**config.mk**
```make
export PLATFORM = ihp-sg13g2
export DESIGN_NAME = if_prefetch_buffer
export DESIGN_NICKNAME = d
export VERILOG_FILES = /design/src/rtl/if_prefetch_buffer_pkg.sv /design/src/rtl/if_prefetch_buffer_fifo.sv /design/src/rtl/if_prefetch_buffer.sv
export SDC_FILE = /design/constraint.sdc
export NUM_CORES = 1
export LEC_CHECK = 0
export BUFFER_PORTS_ARGS = -buffer_cell sg13g2_buf_1
export CORE_AREA = 18 18 279 282
export CTS_BUF_LIST = sg13g2_buf_8 sg13g2_buf_16
export CTS_CLUSTER_SIZE = 4
export DETAILED_ROUTE_END_ITERATION = 8
export DIE_AREA = 0 0 297 300
export SYNTH_ARGS = -nofsm -noshare
export SYNTH_HDL_FRONTEND = slang
export SYNTH_SLANG_ARGS = --single-unit
```
**constraint.sdc**
```tcl
create_clock -name clk_i -period 1.5 [get_ports clk_i]
set_input_delay 0.3 -clock clk_i [delete_from_list [all_inputs] [get_ports clk_i]]
set_output_delay 0.3 -clock clk_i [all_outputs]
set_load 0.02 [all_outputs]
```
**src/rtl/if_prefetch_buffer_pkg.sv**
```systemverilog
// rtl/if_prefetch_buffer_pkg.sv - shared types and constants for the instruction prefetch buffer
package if_pf_pkg;
  localparam int ADDR_W  = 32;
  localparam int DATA_W  = 32;
  localparam int PC_STEP = 4;

  typedef enum logic {IDLE, RUN} pf_state_e;

  typedef struct packed {
    logic [ADDR_W-1:0] pc;
    logic [DATA_W-1:0] instr;
  } pf_entry_t;
endpackage

```
**src/rtl/if_prefetch_buffer_fifo.sv**
```systemverilog
// rtl/if_prefetch_buffer_fifo.sv - DEPTH-entry FIFO of {pc, instr}; clear wins over push
module pf_fifo
  import if_pf_pkg::*;
#(
  parameter int DEPTH = 4,
  localparam int CW   = $clog2(DEPTH + 1)
) (
  input  logic          clk_i,
  input  logic          rst_i,
  input  logic          push,
  input  logic          pop,
  input  logic          clear,
  input  pf_entry_t     din,
  output pf_entry_t     head,
  output logic [CW-1:0] count
);
  localparam int AW = $clog2(DEPTH);

  pf_entry_t         mem [DEPTH];
  logic [AW-1:0]     wr_ptr;
  logic [AW-1:0]     rd_ptr;

  always_ff @(posedge clk_i or negedge rst_i) begin
    if (!rst_i) begin
      wr_ptr <= '0;
      rd_ptr <= '0;
      count  <= '0;
      for (int i = 0; i < DEPTH; i++) mem[i] <= '0;
    end else if (clear) begin
      wr_ptr <= '0;
      rd_ptr <= '0;
      count  <= '0;
    end else begin
      if (push) begin
        mem[wr_ptr] <= din;
        wr_ptr      <= wr_ptr + AW'(1);
      end
      if (pop) rd_ptr <= rd_ptr + AW'(1);
      count <= count + CW'(push) - CW'(pop);
    end
  end

  assign head = mem[rd_ptr];
endmodule

```
**src/rtl/if_prefetch_buffer.sv**
```systemverilog
// rtl/if_prefetch_buffer.sv - in-order instruction prefetch queue with redirect flush
// Optional PF_BYPASS_EN: a response arriving at an empty queue with ready high is forwarded the same cycle.
module if_prefetch_buffer #(
  parameter int DEPTH = 4,
  parameter int ADDR_W = if_pf_pkg::ADDR_W,
  parameter int DATA_W = if_pf_pkg::DATA_W,
  parameter logic [ADDR_W-1:0] RESET_PC = '0
) (
  input  logic              clk_i,
  input  logic              rst_i,
  input  logic              start_i,
  input  logic              redirect_i,
  input  logic [ADDR_W-1:0] redirect_pc_i,
  output logic              mem_req_o,
  output logic [ADDR_W-1:0] mem_addr_o,
  input  logic              mem_ack_i,
  input  logic              mem_rvalid_i,
  input  logic [DATA_W-1:0] mem_rdata_i,
  output logic              instr_valid_o,
  input  logic              instr_ready_i,
  output logic [DATA_W-1:0] instr_o,
  output logic [ADDR_W-1:0] pc_o
);
  import if_pf_pkg::*;

  localparam int CW = $clog2(DEPTH + 1);
  localparam logic [ADDR_W-1:0] STEP = ADDR_W'(PC_STEP);

  pf_state_e         state;
  logic [ADDR_W-1:0] fetch_pc;
  logic [ADDR_W-1:0] resp_pc;
  logic [ADDR_W-1:0] redir_pc;
  logic [CW-1:0]     outstanding;
  logic [CW-1:0]     drop_cnt;
  logic [CW-1:0]     count;
  logic [CW-1:0]     out_next;
  pf_entry_t         head;
  pf_entry_t         push_entry;
  logic              ack, rsp, redir, keep, push, pop, empty, bypass;

  // Credit: buffered plus in-flight words never exceed the queue size.
  assign mem_req_o  = (state == RUN) &&
                      (({1'b0, count} + {1'b0, outstanding}) < (CW + 1)'(DEPTH));
  assign mem_addr_o = fetch_pc;

  assign ack      = mem_req_o && mem_ack_i;
  assign rsp      = mem_rvalid_i && (outstanding != '0);
  assign redir    = (state == RUN) && redirect_i;
  assign keep     = rsp && (drop_cnt == '0) && !redir;
  assign empty    = (count == '0);
  assign out_next = outstanding + CW'(ack) - CW'(rsp);
  assign redir_pc = redirect_pc_i & ~ADDR_W'(3);

`ifdef PF_BYPASS_EN
  assign bypass        = keep && empty && instr_ready_i;
  assign instr_valid_o = !empty || bypass;
  assign instr_o       = bypass ? mem_rdata_i : head.instr;
  assign pc_o          = bypass ? resp_pc : head.pc;
`else
  assign bypass        = 1'b0;
  assign instr_valid_o = !empty;
  assign instr_o       = head.instr;
  assign pc_o          = head.pc;
`endif

  assign push             = keep && !bypass;
  assign pop              = !empty && instr_ready_i;
  assign push_entry.pc    = resp_pc;
  assign push_entry.instr = mem_rdata_i;

  pf_fifo #(.DEPTH(DEPTH)) u_fifo (
    .clk_i (clk_i),
    .rst_i (rst_i),
    .push  (push),
    .pop   (pop),
    .clear (redir),
    .din   (push_entry),
    .head  (head),
    .count (count)
  );

  always_ff @(posedge clk_i or negedge rst_i) begin
    if (!rst_i) begin
      state       <= IDLE;
      fetch_pc    <= RESET_PC;
      resp_pc     <= RESET_PC;
      outstanding <= '0;
      drop_cnt    <= '0;
    end else begin
      outstanding <= out_next;
      if (state == IDLE && start_i) state <= RUN;
      if (redir) begin
        // Everything still in flight after this edge belongs to the old stream.
        fetch_pc <= redir_pc;
        resp_pc  <= redir_pc;
        drop_cnt <= out_next;
      end else begin
        if (ack)  fetch_pc <= fetch_pc + STEP;
        if (keep) resp_pc  <= resp_pc + STEP;
        if (rsp && drop_cnt != '0) drop_cnt <= drop_cnt - CW'(1);
      end
    end
  end
endmodule

```
Yosys cells after proc, flatten, opt, wreduce, memory -nomap -nowiden. Index checks and enable logic that the tools add are counted.

$add $sub $neg: 10. $lt $le $gt $ge: 4. Muxes and demuxes: 17. Bitwise operators: 4. Reductions and logical operators: 21.

Operators with widths (count): $bwmux W256 (1); $mux W64 (3); $bmux W64 S2 (1); $demux W64 S2 (1); $mux W32 (4); $add A32 B3 Y32 const B (2); $logic_and A1 B1 Y1 (10); $mux W3 (3); $mux W2 (4); $reduce_bool A2 Y1 (4); $add A3 B1 Y3 (2); $ge A3 B3 Y1 const B (2); $logic_not A3 Y1 (2); $not A2 Y3 (2); $reduce_bool A3 Y1 (2); $sub A3 B1 Y3 (2); $add A2 B1 Y2 const B (2); $add A3 B3 Y4 (1); $lt A4 B3 Y1 const B (1); $lt A3 B1 Y1 const B (1); $sub A3 B1 Y3 const B (1); $logic_not A1 Y1 (2); $not A1 Y1 (2); $reduce_and A2 Y1 (1).

Register bits: 334.

Logic depth before layout (Yosys ltp). Gate-level depths: netlist of the first run.

Depth after elaboration: 7. Mapped depth: 11. Gate-level depth less buffers: 6.

Cells and area by module. A second synthesis of the first run with hierarchy kept.

Cell total of the unflattened synthesis: 1096. Area, all modules: 28888.8 µm².

Modules (own cells, without submodules): pf_fifo (instances 1, cells each 660, area each 21694.7 µm², seq. area each 12884.1 µm²); if_prefetch_buffer (instances 1, cells each 436, area each 7194.0 µm², seq. area each 3282.2 µm²).

Worst setup path after synthesis of the first run. Ideal clock, no wire load.

Kind: reg2out. Start point: register u_fifo.rd_ptr[0]. End point: output port instr_o[10]. Data arrival time: 1.094 ns. Data required time: 1.200 ns. Setup slack: 0.106 ns. Cell stages (with the launch flop): 4. Path through: dfrbpq_1 -> buf_1 -> buf_1 -> mux4_1.

Word-level cells in the longest chain between the ends: 4.

Ends and longest elaborated chain: from (decl) (RTL line if_prefetch_buffer_fifo.sv:21) `logic [AW-1:0] rd_ptr;`; from (signal assigned) (RTL line if_prefetch_buffer_fifo.sv:38) `if (pop) rd_ptr <= rd_ptr + AW'(1);`; $not A2 Y3 (implied by the code) (RTL line if_prefetch_buffer_fifo.sv:43) `assign head = mem[rd_ptr];`; $bmux W64 S2 (RTL line if_prefetch_buffer_fifo.sv:43); $mux W64 (implied by the code) (2 in a row) (RTL line if_prefetch_buffer_fifo.sv:43); to (decl) (RTL line if_prefetch_buffer.sv:21) `output logic [DATA_W-1:0] instr_o,`.

Every way passes these cells. The select of a mux whose other input is x is not followed.

Worst setup path in the final report of the first run.
Start point: register u_fifo.rd_ptr[0]. End point: output port instr_o[26].

Same word-level chain as after synthesis.

==> results of run 1 <==
==> cell families (layout without fill, tap and decap cells) <==
kind of cell / after synthesis / after routing / share of synthesized area (%)
DFF: 322 / 322 / 58.49
muxes: 307 / 307 / 25.24
and+or+nand+nor: 185 / 185 / 6.176
buffers and inverters: 122 / 519 / 3.888
AOI/OAI and AO/OA: 89 / 89 / 3.061
xor gates and xnor gates: 58 / 58 / 3.121
other: 1 / 4 / 0.02691
==> placed cells by master, fill, tap and decap left out, drive strengths merged, types with 20 or more instances in the layout <==
| cell | n |
|---|---|
| mux4 | 62 |
| a21oi | 64 |
| nor2 | 54 |
| nand2 | 28 |
| xor2 | 20 |
| buf | 499 |
| dfrbpq | 322 |
| o21ai | 20 |
| xnor2 | 38 |
| inv | 20 |
| nand3 | 24 |
| mux2 | 245 |
==> sequential cells by signal, indices dropped and copies added (netlist names) <==
name / cells
u_fifo.count: 3
mem_addr_o: 30
state: 1
u_fifo.rd_ptr: 2
outstanding: 3
drop_cnt: 3
u_fifo.wr_ptr: 2
u_fifo.mem: 248
resp_pc: 30
==> worst max-delay path: cells and delay by family, from the launching register on <==
kind                   cells  cell delay [ns]
muxes                      1             0.26
DFF                        1             0.22
buffers and inverters      4             0.36
==> metrics by stage <==
step / setup WS, ns / setup TNS, ns
3_5_place_dp: -0.09222 / -3.803
2_1_floorplan: 0.1058 / 0
3_3_place_gp: -0.06545 / -1.792
5_1_grt: -0.1329 / -4.794
6_report: -0.03995 / -0.1894
4_1_cts: -0.09445 / -2.577
==> what timing repair did <==
action                     CTS  global route
resized for setup           96            31
setup endpoints to repair  138           163
hold endpoints to repair     0             0
pin swaps                    1             8
setup buffers                4            12
==> per-layer routing <==
metal / GRT usage (%) / vias to the layer above / wire length (um)
Metal5: 0 / - / 0
Metal1: - / 5000 / -
Metal4: 0 / 0 / 448
Metal3: 13.10 / 68 / 24600
Metal2: 18.77 / 4530 / 28230
==> area by class of cell <==
class | instances | area [sq um]
clock buffers | 113 | 5104
clock inverters | 1 | 7.258
fillers | 3475 | 32870
inverters | 19 | 103.4
multi-input cells | 639 | 10180
flip-flops and latches | 322 | 15780
tie cells | 4 | 29.03
repair buffers | 386 | 3915
==> power breakdown <==
| group | switching [mW] | internal (mW) |
|---|---|---|
| clock network | 3.71 | 10.8 |
| logic | 2.25 | 2.89 |
| registers | 0.649 | 14.0 |
| total | 6.61 | 27.7 |
==> worst paths after layout <==
check / slack [ns] / cells past startpoint / to / startpoint
min in group asynchronous: 0.33 / 3 / resp_pc[6] / rst_i
worst max-delay path: -0.04 / 5 / instr_o[26] / u_fifo.rd_ptr[0]
worst max register to register: 0.08 / 7 / u_fifo.mem[113] / drop_cnt[0]
worst min-delay path: 0.06 / 2 / state / start_i
worst min register to register: 0.29 / 2 / u_fifo.mem[37] / u_fifo.mem[37]
max in group asynchronous: 0.53 / 5 / u_fifo.mem[207] / rst_i
==> cells in the mapped netlist <==
cell type / n
sg13g2_a21o_1: 3
sg13g2_a21oi_1: 64
sg13g2_a221oi_1: 1
sg13g2_a22oi_1: 1
sg13g2_and2_1: 8
sg13g2_and3_1: 5
sg13g2_and4_1: 8
sg13g2_buf_1: 54
sg13g2_buf_2: 39
sg13g2_buf_4: 4
sg13g2_buf_8: 6
sg13g2_dfrbpq_1: 322
sg13g2_inv_1: 19
sg13g2_mux2_1: 245
sg13g2_mux4_1: 62
sg13g2_nand2_1: 28
sg13g2_nand2b_1: 6
sg13g2_nand3_1: 24
sg13g2_nand3b_1: 1
sg13g2_nand4_1: 14
sg13g2_nor2_1: 54
sg13g2_nor2b_1: 3
sg13g2_nor3_1: 16
sg13g2_nor3_2: 2
sg13g2_nor4_1: 7
sg13g2_nor4_2: 1
sg13g2_o21ai_1: 20
sg13g2_or2_1: 7
sg13g2_or3_2: 1
sg13g2_tielo: 1
sg13g2_xnor2_1: 38
sg13g2_xor2_1: 20
==> flow_summary.ini, run 1 <==
[cts]
cts.hold.buffers_added = 0
cts_num_sinks = 322
cts_tree = built
clock_tree.htree_level_count = 4
clk_pin_slew_ns = 0.02
cts.path.max_buffers = 3
cts_inserted_buffers = 98
worst_skew_pair.late_latency_ns = 0.40
cts_root_buf = sg13g2_buf_8

[yosys]
syn-cell-area_sq_um = 26970
netlist.top_cell.by_area = sg13g2_dfrbpq_1
synth_top_cell_area_share_pct = 58.49
ys.warnings.count = 1
postSynthAreaPerCell_sq_um = 24.88
netlist_instances = 1084
synth.distinct_cells = 32
synth-seq-area-share_pct = 58.49
synth_top_cells_by_area = sg13g2_dfrbpq_1 58%, sg13g2_mux2_1 16%, sg13g2_mux4_1 8.8%
yosys_register_bits = 322

[finish]
flow.area_growth_from_synthesis_pct = 30.19
final_area_sq_um = 35110
final_util_pct = 51.65
stdcell_count = 1484
diodes = 0
layout.nets = 1541
post_route_cells_drive_above_1_share_pct = 18.33

[grt]
grt_util_all_layers_pct = 7.818
grt_start_max_net_pins = 17
vias_in_the_first_global_route = 10870
antenna_found_initial = 0
global_route.overflow_total = 0
grt_first_pass_wirelength_um = 80470

[run_status]
violations_in_the_final_reports = max-fanout violations, negative setup slack
outcome = finished with violations

[route]
route.detailed.vias_per_inst = 6.468
drtIter0Drc = 330
via_count = 9598
drtPass1Iterations = 4
route.final.wire_length_um = 53270
drc_errors = 0
avgRoutedWirePerCell_um = 35.90
postRouteAntennaNets = 0

[worst_hold_path]
min_path_type = input pin to register

[sta]
worst_slack_ns = -0.03995
setup_viol = 15
max_clock_freq_ghz = 0.6494
grt_setup_unrepaired = yes
worst_slew_pin_slew_ns = 0.2650
fin_crit_sh_pct = 102.7
max_slew_margin_pct = 89.43
maxSlewViolCount = 0
final_period_minus_worst_setup_slack_ns = 1.540
drv_fanout = 1
finalHoldViolCount = 0
fin_worst_skew_ns = 0.004877
worst_hold_slack_ns = 0.06093

[die]
die-width_um = 297
core_region_area_sq_um = 67980
tap-cell-count = 0
floorplan.initialDensity_pct = 39.67
number_of_rows_in_the_core_area = 69
floorplan.io_pins = 169
die_area_sq_um = 89100
fp.dieH_um = 300

[place]
gp_congestion = 0.5470
placedCellCount = 1354
hpwl_um = 39470
port_buffers = 162
placed_cell_area_sq_um = 29240

[worst_setup_path]
worstSetupStartpointType = register
critical_path_arrival_ns = 1.24
crit_chain = buf_16, buf_16, buf_1, mux4_1, buf_8
cpMaxStageDelayCell = sg13g2_mux4_1
crit_type = register to output port
crit_top_cell = sg13g2_buf_16
cpPeakStageDelay_ns = 0.26
crit_path_max_fanout = 8
setup.worst_path.end_class = output port
crit_required_ns = 1.20

[job]
max_cap_viol = 0

[pwr]
total_power_mw = 34.33
leakagePower_nw = 2389
power_per_cell_area_nw_per_um2 = 977.8
max-vdd-ir-drop_mv = 17.23
Power figures use the tool's default switching activity.
==> inputs of run 2 (changes only) <==
ABC_AREA = 1   (was not set)
CORE_AREA = 18 18 282 285   (was 18 18 279 282)
DIE_AREA = 0 0 300 303   (was 0 0 297 300)
clock period = 1.8 ns   (was 1.5 ns; I/O delays follow)
==> flow_summary.ini, run 2 <==
[worst_setup_path]
regToRegSetupSlack_ns = -0.53
worstSetupStartpointType = register
crit_type = register to register
critPathTopFamily = simple AND/OR/NAND/NOR gates
cpMaxStageDelayCell = sg13g2_nand4_1
setup.worst_path.end_class = register
crit_path_max_fanout = 4
crit_chain = nand3_1, nor3_2, nand4_1, buf_1, nor3_2, nand4_1, nor3_2, nand4_1, nor3_2, nand4_1, nor3_2, buf_1, nand2_2, nand2_2, nand3_1, a22oi_1
critical_path_arrival_ns = 2.61
cp.buffers_inverters = 2
cpPeakStageDelay_ns = 0.23
crit_required_ns = 2.08
crit_top_cell = sg13g2_nor3_2

[run_status]
outcome = finished with violations
violations_in_the_final_reports = max-fanout violations, negative setup slack

[sta]
finalHoldViolCount = 0
drv_fanout = 1
fin_crit_sh_pct = 129.7
setup_viol = 25
maxSlewViolCount = 0
grt_setup_unrepaired = yes
fin_worst_skew_ns = 0.008947
tns_ns = -7.921
max_clock_freq_ghz = 0.4284
final_period_minus_worst_setup_slack_ns = 2.334
worst_hold_slack_ns = 0.1148
worst_slew_pin_slew_ns = 0.3181
max_slew_margin_pct = 87.32
worst_slack_ns = -0.5342

[yosys]
postSynthAreaPerCell_sq_um = 15.73
synth_top_flop_cell = sg13g2_dfrbpq_1
synth_top_cells_by_area = sg13g2_dfrbpq_1 57%, sg13g2_nand2_1 12%, sg13g2_o21ai_1 9.2%
synth_most_common_cell = sg13g2_nand2_1
synth.distinct_cells = 23
ys.warnings.count = 1
yosys_register_bits = 322
synth-seq-area-share_pct = 57.24
synth_top_cell_area_share_pct = 57.24
netlist_instances = 1752
syn-cell-area_sq_um = 27560
synthTopCellsByCount = 455 x sg13g2_nand2_1, 322 x sg13g2_dfrbpq_1, 279 x sg13g2_o21ai_1, 193 x sg13g2_a21oi_1, 125 x sg13g2_inv_1
netlist.top_cell.by_area = sg13g2_dfrbpq_1

[pwr]
power_per_cell_area_nw_per_um2 = 826.6
leakagePower_nw = 2318
max-vdd-ir-drop_mv = 16.77

[place]
hpwl_um = 45890
placedCellCount = 2152
port_buffers = 162
placed_cell_area_sq_um = 30900
gp_congestion = 0.5359

[grt]
global_route.overflow_total = 0
grt_start_max_net_pins = 17
grt_util_all_layers_pct = 9.169
grt_first_pass_wirelength_um = 100500
antenna_found_initial = 0
vias_in_the_first_global_route = 15050

[finish]
layout.nets = 2409
diodes = 0
post_route_cells_drive_above_1_share_pct = 13.94
largest_reg_flops = 248
final_cell_mix = 459 x sg13g2_buf_1, 438 x sg13g2_nand2_1, 313 x sg13g2_dfrbpq_1, 279 x sg13g2_o21ai_1, 187 x sg13g2_a21oi_1
final_area_sq_um = 37430
largest_register_by_flop_count = u_fifo.mem
flow.area_growth_from_synthesis_pct = 35.80
stdcell_count = 2360
mostFrequentLayoutCell = sg13g2_buf_1

[die]
floorplan.io_pins = 169
core_region_area_sq_um = 69730
die_area_sq_um = 90900
number_of_rows_in_the_core_area = 70
fp.dieH_um = 303
die-width_um = 300
floorplan.initialDensity_pct = 39.53
tap-cell-count = 0

[route]
drc_errors = 0
postRouteAntennaNets = 0
detail_route.wirelength.metal2_um = 31950
routed-wl-metal3_um = 30920
top_layer = Metal4
drtIter0Drc = 745
route.detailed.vias_per_inst = 6.239
avgRoutedWirePerCell_um = 27.40
drtPass1Iterations = 5
via_count = 14720
detailroute.wirelength.metal4_um = 1784
route.final.wire_length_um = 64660

[cts]
worst_skew_pair.late_latency_ns = 0.41
clk_pin_slew_ns = 0.02
cts_root_buf = sg13g2_buf_8
cts_inserted_buffers = 98
cts.path.max_buffers = 3
cts_num_sinks = 322
cts_tree = built
clock_tree.htree_level_count = 4
cts.hold.buffers_added = 0

[job]
max_cap_viol = 0

[worst_hold_path]
min_path_type = input pin to register
-- run 2: cell types whose count changed after synthesis, sizes merged, moves of 106 or more --
cell,change
a22oi,+110
nand2,+430
a21oi,+130
inv,+106
o21ai,+259
mux2,-245
-- run 2: final timing paths --
kind | start | endpoint | cells after the start
setup / recovery | mem_addr_o[2] | mem_addr_o[29] | 16
hold / removal | start_i | state | 2
setup reg to reg | mem_addr_o[2] | mem_addr_o[29] | 16
hold reg to reg | u_fifo.mem[67] | u_fifo.mem[67] | 2
max in group asynchronous | rst_i | u_fifo.mem[124] | 5
min in group asynchronous | rst_i | u_fifo.mem[108] | 2
-- run 2: kinds of logic (layout without fill, tap and decap cells) --
group	after synthesis	in the layout	share of synthesized area, %
AOI/OAI and AO/OA	585	585	20.01
and+or+nand+nor	588	588	16.60
other	1	4	0.02634
xor gates and xnor gates	7	7	0.3687
DFF	322	322	57.24
buffers and inverters	249	854	5.748
-- run 2: layout make-up --
| type | instances | area (sq um) |
|---|---|---|
| inverter | 125 | 714.9 |
| tie | 4 | 29.03 |
| timing repair buffer | 607 | 5363 |
| multi-input combinational | 1180 | 10380 |
| fill | 3761 | 32300 |
| sequential | 322 | 15790 |
| clock buffer | 113 | 5104 |
| clock inverter | 9 | 50.80 |
-- run 2: per-layer routing --
metal | global-route usage, % | vias up
Metal1 | - | 7445
Metal2 | 21.15 | 6934
Metal3 | 15.81 | 345
Metal4 | 0.1807 | 0
Metal5 | 0 | -
-- run 2: report_power, final --
part,switching (mW),internal (mW)
Sequential,0.670,12.0
Clock,3.17,9.04
Combinational,3.77,2.31
Total,7.61,23.3
-- run 2: per-stage QoR --
step | power (mW) | worst slack [ns] | utilization, %
floorplan | 15.73 | -0.3021 | -
global placement | 17.87 | -0.3156 | 44.29
detailed placement | 18.01 | -0.3510 | 44.32
CTS | 30.49 | -0.2843 | 52.93
global route | 32.10 | -0.6764 | 53.68
finish | 30.94 | -0.5342 | 53.68
-- run 2: what timing repair did --
action | 4_1_cts | 5_1_grt
pin swaps | 23 | 38
setup buffers | 91 | 44
setup endpoints to repair | 81 | 233
resized for setup | 71 | 101
-- run 2: worst register-to-register path: stages, from the launching register on --
cell and delay (ns):
sg13g2_dfrbpq_2 0.19, sg13g2_nand3_1 0.13, sg13g2_nor3_2 0.15, sg13g2_nand4_1 0.18
sg13g2_buf_1 0.11, sg13g2_nor3_2 0.09, sg13g2_nand4_1 0.17, sg13g2_nor3_2 0.16
sg13g2_nand4_1 0.23, sg13g2_nor3_2 0.12, sg13g2_nand4_1 0.16, sg13g2_nor3_2 0.16
sg13g2_buf_1 0.11, sg13g2_nand2_2 0.06, sg13g2_nand2_2 0.03, sg13g2_nand3_1 0.07
sg13g2_a22oi_1 0.08
==> inputs of run 3 (changes only) <==
MAX_ROUTING_LAYER = Metal4   (was not set)
==> flow_summary.ini, run 3 (synthesized netlist as in run 2, its figures left out) <==
[pwr]
combPwrFrac_pct = 19.8
net-switching-power_mw = 7.610
total_power_mw = 30.99
power_per_cell_area_nw_per_um2 = 826.0
clock_power_share_pct = 39.4
intPower_mw = 23.37
share_seq_of_total_power_pct = 40.8
max-vdd-ir-drop_mv = 16.68
netSwitchingFraction_pct = 24.56
leakagePower_nw = 2314

[worst_hold_path]
worst_hold_path.num_cells = 2
worstHoldEndpoint = state
min_path_type = input pin to register
worst_hold_startpoint = start_i

[job]
max_cap_viol = 0

[cts]
clk_pin_slew_ns = 0.02
cts_root_buf = sg13g2_buf_8
cts_num_sinks = 322
cts.path.max_buffers = 3
clock_tree.htree_level_count = 4
cts_tree = built
cts_inserted_buffers = 98
worst_skew_pair.late_latency_ns = 0.41

[die]
number_of_rows_in_the_core_area = 70
floorplan.initialDensity_pct = 39.53
tap-cell-count = 0
fp.dieH_um = 303
floorplan.io_pins = 169
core_region_area_sq_um = 69730
die-width_um = 300
die_area_sq_um = 90900

[sta]
tns_ns = -7.852
worst_hold_slack_ns = 0.1164
drv_fanout = 1
fin_crit_sh_pct = 130.1
maxSlewViolCount = 0
max_clock_freq_ghz = 0.4271
fin_worst_skew_ns = 0.007267
worst_slew_pin_slew_ns = 0.2960
final_period_minus_worst_setup_slack_ns = 2.341
finalHoldViolCount = 0
worst_slack_ns = -0.5415
setup_viol = 25
grt_setup_unrepaired = yes
max_slew_margin_pct = 88.20

[place]
port_buffers = 162
placedCellCount = 2152
gp_congestion = 0.6684
placed_cell_area_sq_um = 30900
hpwl_um = 45890

[finish]
final_area_sq_um = 37510
largest_register_by_flop_count = u_fifo.mem
final_cell_mix = 454 x sg13g2_buf_1, 438 x sg13g2_nand2_1, 313 x sg13g2_dfrbpq_1, 279 x sg13g2_o21ai_1, 183 x sg13g2_a21oi_1
mostFrequentLayoutCell = sg13g2_buf_1
layout.nets = 2410
post_route_cells_drive_above_1_share_pct = 14.36
filler_cell_count = 3761
multi_input_area_sq_um = 10400
flow.area_growth_from_synthesis_pct = 36.11
largest_reg_flops = 248
regArea_sq_um = 15790
stdcell_count = 2361
diodes = 0

[route]
avgRoutedWirePerCell_um = 27.42
drtIter0Drc = 715
drc_errors = 0
route.final.wire_length_um = 64750
via_count = 14730
route.detailed.vias_per_inst = 6.240
postRouteAntennaNets = 0
drtPass1Iterations = 5

[grt]
grt_first_pass_wirelength_um = 100800
vias_in_the_first_global_route = 15140
grt_util_all_layers_pct = 12.64
global_route.overflow_total = 0
grt_start_max_net_pins = 17
antenna_found_initial = 0

[run_status]
outcome = finished with violations
violations_in_the_final_reports = max-fanout violations, negative setup slack

[worst_setup_path]
cp.buffers_inverters = 12
crit_type = register to register
regToRegSetupSlack_ns = -0.54
worst_r2r_startpoint = mem_addr_o[2]
crit-reg2reg-capture = mem_addr_o[18]
cpMaxStageDelayCell = sg13g2_dfrbpq_2
crit_required_ns = 2.07
cpPeakStageDelay_ns = 0.19
worst_r2r_path_depth = 22
crit_top_cell = sg13g2_buf_1
critical_path_arrival_ns = 2.61
setup.worst_path.end_class = register
crit_path_max_fanout = 3
crit_chain = nand3_1, nor3_2, nand4_1, buf_1, nor3_2, nand4_1, nor3_2, buf_1, buf_1, buf_1, buf_1, buf_1, buf_1, buf_1, buf_1, buf_1, buf_1, buf_1, nand2_1, nand2_1, nand3_1, a22oi_1
worstSetupStartpointType = register
critPathTopFamily = simple AND/OR/NAND/NOR gates
==> run 3: cell count changes in the layout (fill, tap and decap cells not counted), sizes merged <==
cell and change:
buf +1
==> run 3: worst max-delay path by stage <==
stage	from	endpoint	depth (start not counted)
finish	mem_addr_o[2]	mem_addr_o[18]	22
global route	mem_addr_o[2]	mem_addr_o[18]	22
CTS	mem_addr_o[5]	mem_addr_o[30]	15
detailed placement	mem_addr_o[5]	mem_addr_o[31]	15
global placement	mem_addr_o[4]	mem_addr_o[31]	15
floorplan	resp_pc[3]	resp_pc[28]	16
==> run 3: layer usage <==
layer	vias up	track usage [%]	wire length (um)
Metal1	7445	-	-
Metal2	6952	21.18	31940
Metal3	335	15.79	31000
Metal4	0	0.1807	1815
Metal5	-	-	0
==> run 3: per-stage QoR <==
| stage | util [%] | worst slack [ns] |
|---|---|---|
| after floorplan | - | -0.3021 |
| after global placement | 44.29 | -0.3156 |
| after detailed placement | 44.32 | -0.3510 |
| after CTS | 52.93 | -0.2843 |
| after global routing | 53.80 | -0.6761 |
| final | 53.80 | -0.5415 |
==> run 3: power by group through the flow <==
stage	clock, mW	sequential, mW	combinational [mW]
after global routing	12.6	12.8	6.78
after CTS	12.3	12.6	5.61
after detailed placement	0	12.7	5.34
after global placement	0	12.6	5.23
final	12.2	12.6	6.14
after floorplan	0	12.6	3.12
==> run 3: what timing repair did <==
action                     CTS  global route
setup endpoints to repair   81           235
gates resized for setup     71           112
hold buffers                 0             0
pin swaps                   23            39
setup buffers               91            45
==> run 3: area by class of cell <==
class                      count  area share, %
sequential                   322          42.09
multi-input combinational   1180          27.72
timing repair buffer         608          14.46
clock buffer                 113          13.61
inverter                     125          1.906
clock inverter                 9         0.1354
tie                            4        0.07738
